$ cat src/rtl/sprite_fetch.sv
// Sprite fetch stage: hit-tests the scan position against a sprite box,
// issues the sprite ROM address, realigns the returned ROM word with the
// delayed hit flag, applies colour-key transparency and steps the
// animation frame once every ANIM_DIV video frames.
module sprite_fetch #(
    parameter int SPR_W    = 16,
    parameter int SPR_H    = 16,
    parameter int FRAMES   = 2,
    parameter int WIDTH    = 4,
    parameter int CORDW    = 10,
    parameter int ANIM_DIV = 8,
    parameter int TRANSP   = 0,
    localparam int ADDRW   = $clog2(SPR_W*SPR_H*FRAMES),
    localparam int FIW     = (FRAMES > 1) ? $clog2(FRAMES) : 1
) (
    input  logic             clk,
    input  logic             rst,
    input  logic             frame_start,
    input  logic             de,
    input  logic [CORDW-1:0] sx,
    input  logic [CORDW-1:0] sy,
    input  logic [CORDW-1:0] spr_x,
    input  logic [CORDW-1:0] spr_y,
    input  logic             anim_en,
    output logic [ADDRW-1:0] rom_addr,
    input  logic [WIDTH-1:0] rom_data,
    output logic [WIDTH-1:0] pix,
    output logic             drawing,
    output logic [FIW-1:0]   frame_idx
);

    localparam int DIVW = (ANIM_DIV > 1) ? $clog2(ANIM_DIV) : 1;
    localparam logic [CORDW:0]   SPR_W_E   = (CORDW+1)'(SPR_W);
    localparam logic [CORDW:0]   SPR_H_E   = (CORDW+1)'(SPR_H);
    localparam logic [DIVW-1:0]  DIV_LAST  = DIVW'(ANIM_DIV-1);
    localparam logic [FIW-1:0]   FRM_LAST  = FIW'(FRAMES-1);
    localparam logic [WIDTH-1:0] TRANSP_C  = WIDTH'(TRANSP);

    logic [CORDW-1:0] pos_x_q, pos_x_d;
    logic [CORDW-1:0] pos_y_q, pos_y_d;
    logic [DIVW-1:0]  div_q, div_d;
    logic [FIW-1:0]   frame_idx_q, frame_idx_d;
    logic [ADDRW-1:0] rom_addr_q, rom_addr_d;
    logic             hit_d1_q, hit_d1_d;
    logic             hit_d2_q, hit_d2_d;
    logic [WIDTH-1:0] pix_q, pix_d;
    logic             drawing_q, drawing_d;

    logic             hit_s;
    logic [CORDW:0]   x_lo_s, x_hi_s, y_lo_s, y_hi_s, sx_e_s, sy_e_s;
    logic [CORDW-1:0] rx_s, ry_s;
    logic [31:0]      addr_full_s;

    // Hit test and ROM address; one bit of headroom keeps edge boxes from wrapping.
    always_comb begin
        sx_e_s = {1'b0, sx};
        sy_e_s = {1'b0, sy};
        x_lo_s = {1'b0, pos_x_q};
        y_lo_s = {1'b0, pos_y_q};
        x_hi_s = x_lo_s + SPR_W_E;
        y_hi_s = y_lo_s + SPR_H_E;
        hit_s  = de & (sx_e_s >= x_lo_s) & (sx_e_s < x_hi_s)
                    & (sy_e_s >= y_lo_s) & (sy_e_s < y_hi_s);
        rx_s   = sx - pos_x_q;
        ry_s   = sy - pos_y_q;
        addr_full_s = 32'(frame_idx_q) * 32'(SPR_W*SPR_H)
                    + 32'(ry_s) * 32'(SPR_W) + 32'(rx_s);
    end

    // Position latch and animation divider, both stepped only on frame_start.
    always_comb begin
        pos_x_d     = pos_x_q;
        pos_y_d     = pos_y_q;
        div_d       = div_q;
        frame_idx_d = frame_idx_q;
        if (frame_start) begin
            pos_x_d = spr_x;
            pos_y_d = spr_y;
            if (anim_en) begin
                if (div_q == DIV_LAST) begin
                    div_d = '0;
                    if (frame_idx_q == FRM_LAST) begin
                        frame_idx_d = '0;
                    end else begin
                        frame_idx_d = frame_idx_q + 1'b1;
                    end
                end else begin
                    div_d = div_q + 1'b1;
                end
            end else begin
                div_d = div_q;
            end
        end else begin
            pos_x_d = pos_x_q;
        end
    end

    // Fetch pipeline: address issue, hit realignment with ROM data, colour key.
    always_comb begin
        rom_addr_d = rom_addr_q;
        if (hit_s) begin
            rom_addr_d = addr_full_s[ADDRW-1:0];
        end else begin
            rom_addr_d = rom_addr_q;
        end
        hit_d1_d  = hit_s;
        hit_d2_d  = hit_d1_q;
        drawing_d = hit_d2_q & (rom_data != TRANSP_C);
        if (drawing_d) begin
            pix_d = rom_data;
        end else begin
            pix_d = '0;
        end
    end

    // State registers with synchronous reset.
    always_ff @(posedge clk) begin
        if (rst) begin
            pos_x_q     <= '0;
            pos_y_q     <= '0;
            div_q       <= '0;
            frame_idx_q <= '0;
            rom_addr_q  <= '0;
            hit_d1_q    <= 1'b0;
            hit_d2_q    <= 1'b0;
            pix_q       <= '0;
            drawing_q   <= 1'b0;
        end else begin
            pos_x_q     <= pos_x_d;
            pos_y_q     <= pos_y_d;
            div_q       <= div_d;
            frame_idx_q <= frame_idx_d;
            rom_addr_q  <= rom_addr_d;
            hit_d1_q    <= hit_d1_d;
            hit_d2_q    <= hit_d2_d;
            pix_q       <= pix_d;
            drawing_q   <= drawing_d;
        end
    end

    assign rom_addr  = rom_addr_q;
    assign pix       = pix_q;
    assign drawing   = drawing_q;
    assign frame_idx = frame_idx_q;

endmodule

$ cat config.mk
export PLATFORM = ihp-sg13g2
export DESIGN_NAME = sprite_fetch
export DESIGN_NICKNAME = d
export VERILOG_FILES = /design/src/rtl/sprite_fetch.sv
export SDC_FILE = /design/constraint.sdc
export NUM_CORES = 1
export LEC_CHECK = 0
export BUFFER_PORTS_ARGS = -buffer_cell sg13g2_buf_2
export CORE_ASPECT_RATIO = 1.4
export CORE_MARGIN = 20
export CORE_UTILIZATION = 29
export DETAILED_ROUTE_END_ITERATION = 16
export GPL_TIMING_DRIVEN = 0
export SYNTH_ARGS = -nofsm -noshare
export SYNTH_HDL_FRONTEND = slang
export SYNTH_SLANG_ARGS = --single-unit
$ cat constraint.sdc
create_clock -name clk -period 5.2 [get_ports clk]
set_clock_uncertainty 0.2 [all_clocks]
set_input_delay 1.04 -clock clk [delete_from_list [all_inputs] [get_ports clk]]
set_output_delay 1.04 -clock clk [all_outputs]
set_load 0.05 [all_outputs]
=== After elaboration in Yosys (flattened, before gate mapping) ===
Cells that the tools add are included.

* Output and inout bits: 15
* Bits in read-only memories: 0
* Memories: 0
* Register bits after elaboration: 40
* Word-level logic and storage cells: 34
* RAM bits: 0
* Bits in latches: 0
* Bits of input ports: 49

* $add $sub $neg: 8
* Bitwise logic cells: 6
* Multiplexer cells: 2
* Eq/ne operators: 1
* Order comparisons: 4
* Shift operators: 0
* Div/mod/pow operators: 0
* Multiply operators: 0
* Reductions and logical operators: 4

{| class="wikitable"
|+ Operators by type and width
! operator !! number
|-
| adder 10 x 5 -> 11 bit (second input constant) || 2
|-
| less-than comparator 10 x 11 -> 1 bit || 2
|-
| greater-or-equal comparator 10 bit || 2
|-
| adder 9 bit || 2
|-
| subtractor 9 bit || 1
|-
| AND 1 bit || 5
|-
| subtractor 5 bit || 1
|-
| nonzero test 4 bit || 1
|-
| adder 3 x 1 -> 3 bit (second input constant) || 1
|-
| == test 3 bit (second input constant) || 1
|-
| two-way mux 3 bit || 1
|-
| AND reduction 3 bit || 1
|-
| AND reduction 2 bit || 1
|-
| OR reduction 2 bit || 1
|-
| adder 1 bit (second input constant) || 1
|-
| two-way mux 1 bit || 1
|-
| NOT 1 bit || 1
|}

=== Longest topological paths before layout ===
Gate-level depths: netlist of the first run.

* Depth in word-level cells: 5
* Depth in mapped cells: 13
* Gate-level depth less buffers: 10

=== Least setup slack after synthesis of the first run ===
No wires, ideal clock.

* Path kind: input-to-reg
* Start point: input sy[0]
* End point: register rom_addr_q[8], in the netlist rom_addr[8]
* Stages on the path: 11
* Data required time: 4874 ps
* Path slack: 2458 ps
* Buffers on the path: 1
* Data arrival time: 2416 ps
* Cell sequence: nand2b_1 -> o21ai_1 -> xor2_1 -> xnor2_1 -> and2_1 -> a221oi_1 -> buf_2 -> a21o_2 -> nand4_1 -> o21ai_1 -> nand3_1

* Word-level cells in the longest chain between the ends: 3
* Elaborated cells between the ends (all ways): 7
* Those cells by class: add/sub (3); order compare (2); bitwise (2)

{| class="wikitable"
|+ RTL lines
! element !! RTL line !! text
|-
| start: declaration || 21 || <nowiki>input logic [CORDW-1:0] sy,</nowiki>
|-
| subtractor 5 bit / greater-or-equal comparator 10 bit (equally long branches) || 65, 63 ||
|-
| adder 9 bit / AND 1 bit (equally long branches) (2 in a row) || 67, 63 ||
|-
| end signal: assignment || 133 || <nowiki>rom_addr_q <= rom_addr_d;</nowiki>
|-
| end: declaration || 43 || <nowiki>logic [ADDRW-1:0] rom_addr_q, rom_addr_d;</nowiki>
|}

Parallel ways exist; a longest one is shown, timed or not.
A chain may end at the register's enable or synchronous reset.

=== Worst setup path after layout of the first run ===
Ends and elaborated chain as after synthesis.

==> results of run 1 <==
final cells by class:
type / count / area [sq um] / area share [%]
sequential: 40 / 1960 / 30.1
clock buffer: 9 / 212 / 3.26
buffer: 25 / 216 / 3.32
inverter: 18 / 98.0 / 1.51
multi-input combinational: 322 / 3110 / 47.7
tie: 40 / 290 / 4.46
timing repair buffer: 72 / 626 / 9.62
critical path: cells and delay by family:
| kind | cells | cell delay, ns |
|---|---|---|
| AO/OA/AOI/OAI | 4 | 0.62 |
| XOR/XNOR | 2 | 0.46 |
| buffers and inverters | 2 | 0.21 |
| AND/OR/NAND/NOR | 4 | 0.46 |
cells in the final DEF (no fill, tap or decap), types with 11 or more instances in the layout:
| master | n |
|---|---|
| xnor2_1 | 23 |
| a21oi_1 | 45 |
| nor2b_1 | 23 |
| buf_2 | 60 |
| nor3_1 | 12 |
| and2_1 | 13 |
| dfrbpq_1 | 40 |
| nand2b_1 | 37 |
| inv_1 | 18 |
| nand3_1 | 11 |
| tiehi | 40 |
| o21ai_1 | 34 |
| nand2_1 | 43 |
| buf_1 | 33 |
| nor2_1 | 29 |
cells by family after synthesis:
group,synth area share (%)
buffers and inverters,5.83
muxes,0.337
AOI/OAI and AO/OA,18.7
xor gates and xnor gates,8.08
other,0.135
DFF,36.4
and+or+nand+nor,30.6
routing by layer:
metal / global-route usage, % / wire (um) / up-vias
Metal1: - / - / 1599
Metal4: 0 / 501 / 0
Metal3: 7.31 / 4630 / 85
Metal5: 0 / 0 / -
Metal2: 15.6 / 7040 / 1309
power by group through the flow:
stage | clock network [mW] | registers, mW | logic (mW)
finish | 0.211 | 0.433 | 0.136
global route | 0.227 | 0.433 | 0.152
CTS | 0.216 | 0.432 | 0.136
detailed placement | 0 | 0.436 | 0.135
global placement | 0 | 0.436 | 0.128
floorplan | 0 | 0.435 | 0.0984
path summary, 6_finish.rpt:
check | startpoint | cells past startpoint | endpoint
max | sy[0] | 12 | rom_addr[8]
min | hit_d1_q | 1 | hit_d2_q
max reg2reg | pos_x_q[4] | 15 | rom_addr[8]
min reg2reg | hit_d1_q | 1 | hit_d2_q
flip-flops by register name, indices dropped and copies added, names as in the netlist:
register / cells
rom_addr: 9
hit_d1_q: 1
pix: 4
frame_idx: 1
pos_y_q: 10
drawing: 1
hit_d2_q: 1
pos_x_q: 10
div_q: 3
==> results.tsv, run 1 <==
metric	value	unit
TritonCTS clock tree	built	
Final Hold Vio Count	0	
hold slack	0.0661	ns
Hold Crit Class	register to register	
Clock Sinks	40	
startpoint type of the worst setup path	input pin	
maximum vdd drop	1.81	mV
Synth area leaders	dfrbpq_1 36%, a21oi_1 7.6%, nand2b_1 6.2%, xnor2_1 6.2%, nand2_1 5.8%	
gr usage total	5.45	%
RD Place Congestion	0.506	
gr ovfl total	0	
final routed DRC violation total	0	
worst-skew pair later-pin latency	0.18	ns
CTS resizes	0	
io pins	64	
Initial Util	30.3	%
synthesized cell area	5390	sq um
vias in the first global route	2951	
Syn Area/Cell	13.3	sq um
H-tree depth	3	
Synth top area share	36.4	%
Worst-path clk slew	0.03	ns
flops & latches, synth	40	
Vias per Instance	5.69	
total placed cells including tap cells	517	
min Tclk post-route	2.93	ns
Slew Limit Headroom	89.6	%
top post-synthesis cells by count	45 x a21oi_1, 43 x nand2_1, 40 x dfrbpq_1, 37 x nand2b_1, 34 x o21ai_1	
Synth area leader	dfrbpq_1	
dpl ws	2.08	ns
tap cells	0	
final core occ	36.6	%
largest net degree at the start of global routing	9	
Clock Power Share	27.1	%
flop2flop setup slack	2.87	ns
RSZ-0062 raised after global routing	no	
max-fanout violation count	0	
post-CTS setup buffer count	0	
Fmax	341	MHz
critical path class	input pin to register	
PD cells	120	nW/um^2
sequential share of the synthesized area	36.4	%
Cell Int Power	0.616	mW
Net Switching	0.163	mW
hold_buf cts	0	
total power	0.780	mW
Static Leakage	723	nW
Synth cell types	32	
antenna violations before repair	0	
critical-path cell list	buf_2 > nand2b_1 > o21ai_1 > xor2_1 > xnor2_1 > and2_1 > a221oi_1 > buf_2 > a21o_2 > nand4_1 > o21ai_1 > nand3_1	
die footprint	31200	sq um
final instance area	6510	sq um
Worst path max stage delay	0.25	ns
hpwl dp	10300	um
DRT Pass-1 Iters	4	
first-pass GRT wire length	18800	um
Slew @ Worst Pin	0.262	ns
die width	155	um
Area after DPL	6300	sq um
TNS Setup	0	ns
Finished Layout Cells	526	
critical-path maximum fanout	6	
Synthesis Warnings	1	
Post-DRT Antenna Nets	0	
Core Rows	41	
critical path's slowest cell	xor2_1	
Iter 0 DRT Violations	216	
CP Data Required Time	5.05	ns
count leader, synth	a21oi_1	
Reg power frac	55.5	%
fin nets	577	
status	completed	
logic gate share of total power	17.5	%
final worst slack	2.27	ns
clock buffers created by TritonCTS	9	
cells after synthesis	406	
Max Cap Viol	0	
main flop type after synthesis	dfrbpq_1	
# diodes	0	
Detailed Route WL	12200	um
per-cell routed wire length	23.1	um
Vias	2993	
ratio of cells with drive above 1 in the final layout	14.8	%
period utilization	56.4	%
CP Capture Type	register	
clock tree buffer depth	2	
Root Buffer	buf_8	
Core ar.	17800	sq um
Sw Share	20.9	%
Final setup violation count	0	
area grow syn2layout	20.8	%
chip height	201	um
crit path DAT	2.79	ns
I/O Buffers	57	
Slew Viols, Final	0	
# fillers	1205	
(Power assumes the default switching activity.)
==> run 2: changes to the inputs <==
Settings changed: ABC_AREA set to 1.
Clock period 5.2 ns to 2.7 ns, I/O delays scaled along.
==> run 2 against run 1 <==
Effect of this change: worst setup slack lost 1.8 ns; die area down 3.9%; cell count up 1.1%; global-route usage fell by 0.46 points; sequential share of layout area increased by 1.3 points; critical endpoint is now rom_addr[5].
==> results.tsv, run 2 <==
metric	value	unit
status	completed	
Synthesis Warnings	1	
Final Hold Vio Count	0	
ratio of cells with drive above 1 in the final layout	16.7	%
Vias per Instance	5.04	
cells after synthesis	413	
maximum vdd drop	5.46	mV
most frequent cells in the layout	84 x nand2_1, 66 x inv_1, 63 x buf_2	
antenna violations before repair	0	
RD Place Congestion	0.532	
Fmax	451	MHz
beginning of the worst hold path	hit_d1_q	
synthesized cell area	5110	sq um
Core ar.	16900	sq um
flops & latches, synth	40	
tap cells	0	
final routed DRC violation total	0	
final worst slack	0.482	ns
Synth cell types	28	
Vias	2680	
CTS resizes	0	
Final setup violation count	0	
Slew @ Worst Pin	0.240	ns
Slew Viols, Final	0	
# diodes	0	
Syn Area/Cell	12.4	sq um
clock tree buffer depth	2	
reg2reg end	rom_addr[5]	
Top Usage Layer GRT	Metal2	
RSZ-0062 raised after global routing	no	
die width	152	um
die footprint	30000	sq um
Detailed Route WL	10400	um
Hold EP	hit_d2_q	
count leader, synth	nand2_1	
Hold Crit Class	register to register	
commonest non-fill, non-tap cell in the layout	nand2_1	
Metal4 Usage GRT	0	%
period utilization	82.1	%
Metal2 usage in global routing	13.4	%
startpoint type of the worst setup path	input pin	
hold depth	1	
hpwl dp	9020	um
TNS Setup	0	ns
Clock Sinks	40	
critical path class	input pin to register	
Core Rows	40	
final instance area	6240	sq um
main flop type after synthesis	dfrbpq_1	
Initial Util	30.2	%
chip height	197	um
vias in the first global route	2725	
sequential share of the synthesized area	38.3	%
critical-path maximum fanout	8	
Root Buffer	buf_8	
gr ovfl total	0	
per-cell routed wire length	19.6	um
Slew Limit Headroom	90.4	%
H-tree depth	3	
crit path DAT	2.06	ns
reg2reg start	pos_x_q[4]	
DRT Pass-1 Iters	4	
Synth area leader	dfrbpq_1	
dpl ws	0.289	ns
CP Capture Type	register	
hold_buf cts	0	
# fillers	1161	
max-fanout violation count	0	
I/O Buffers	63	
area grow syn2layout	22.0	%
Max Cap Viol	0	
gr usage total	5.00	%
Metal3 usage	7.37	%
clock buffers created by TritonCTS	9	
Area after DPL	6030	sq um
top post-synthesis cells by count	84 x nand2_1, 66 x inv_1, 42 x nor2_1, 41 x a21oi_1, 40 x dfrbpq_1	
fin nets	583	
flop2flop setup slack	0.70	ns
Iter 0 DRT Violations	100	
Synth top area share	38.3	%
worst-skew pair later-pin latency	0.17	ns
Worst-path clk slew	0.03	ns
post-CTS setup buffer count	0	
worst r2r path cells	14	
Post-DRT Antenna Nets	0	
min Tclk post-route	2.22	ns
io pins	64	
CP Data Required Time	2.54	ns
TritonCTS clock tree	built	
first-pass GRT wire length	16600	um
Static Leakage	682	nW
largest net degree at the start of global routing	9	
PD cells	245	nW/um^2
Synth area leaders	dfrbpq_1 38%, nand2_1 12%, a21oi_1 7.3%, inv_1 7.0%, xnor2_1 6.5%	
run 2: area by class of cell:
class / instances / area, sq um / area share (%)
Timing Repair Buffer: 71 / 630 / 10.1
Clock buffer: 9 / 212 / 3.40
Multi-Input combinational cell: 296 / 2690 / 43.2
Inverter: 67 / 367 / 5.87
Buffer: 9 / 88.9 / 1.42
Sequential cell: 40 / 1960 / 31.4
Tie cell: 40 / 290 / 4.65
run 2: cell families after synthesis:
kind of cell	after synthesis	share of synthesized area [%]
and+or+nand+nor	187	29.3
AOI/OAI and AO/OA	80	15.1
buffers and inverters	76	8.90
DFF	40	38.3
xor gates and xnor gates	29	8.23
other	1	0.142
run 2: stage by stage:
step	instances	hold WS, ns	power [mW]	utilization (%)
final	532	0.0582	1.53	36.9
after global routing	532	0.0672	1.61	36.9
after CTS	532	0.0606	1.55	36.9
after detailed placement	523	0.0530	1.14	35.6
after global placement	515	0.0481	1.12	35.3
after floorplan	452	0.0464	1.06	-
run 2: power by group:
part           switching [mW]  internal, mW  total [mW]
combinational           0.163         0.123       0.287
clock                   0.156         0.244       0.401
sequential             0.0128         0.829       0.842
run 2: worst max path at each step:
stage / start / to / slack [ns] / cells after the start
after detailed placement: sy[1] / rom_addr[5] / 0.29 / 19
after global routing: sy[1] / rom_addr[8] / 0.29 / 19
after global placement: sx[2] / rom_addr[8] / 0.48 / 19
after CTS: sy[1] / rom_addr[8] / 0.48 / 19
final: sy[1] / rom_addr[5] / 0.48 / 19
after floorplan: sx[2] / rom_addr[8] / 0.77 / 17
run 2: critical path: stages:
cell and delay [ns]:
buf_2 0.07, inv_1 0.03, nand2_1 0.07, a21oi_2 0.16, o21ai_1 0.13, nand2_1 0.06, nand2_1 0.08, nand2_1 0.05
nand2_1 0.05, nand2_1 0.04, nand2_1 0.06, nand2_1 0.04, nand2_1 0.05, nand3_1 0.06, buf_4 0.12, buf_8 0.08
buf_1 0.17, a21oi_1 0.12, nor2_1 0.07
run 2: metal layers:
layer / up-vias / share of wire, % / routed length [um]
Metal5: - / 0 / 0
Metal1: 1535 / - / -
Metal4: 0 / 0.88 / 92
Metal3: 30 / 41 / 4230
Metal2: 1115 / 59 / 6110
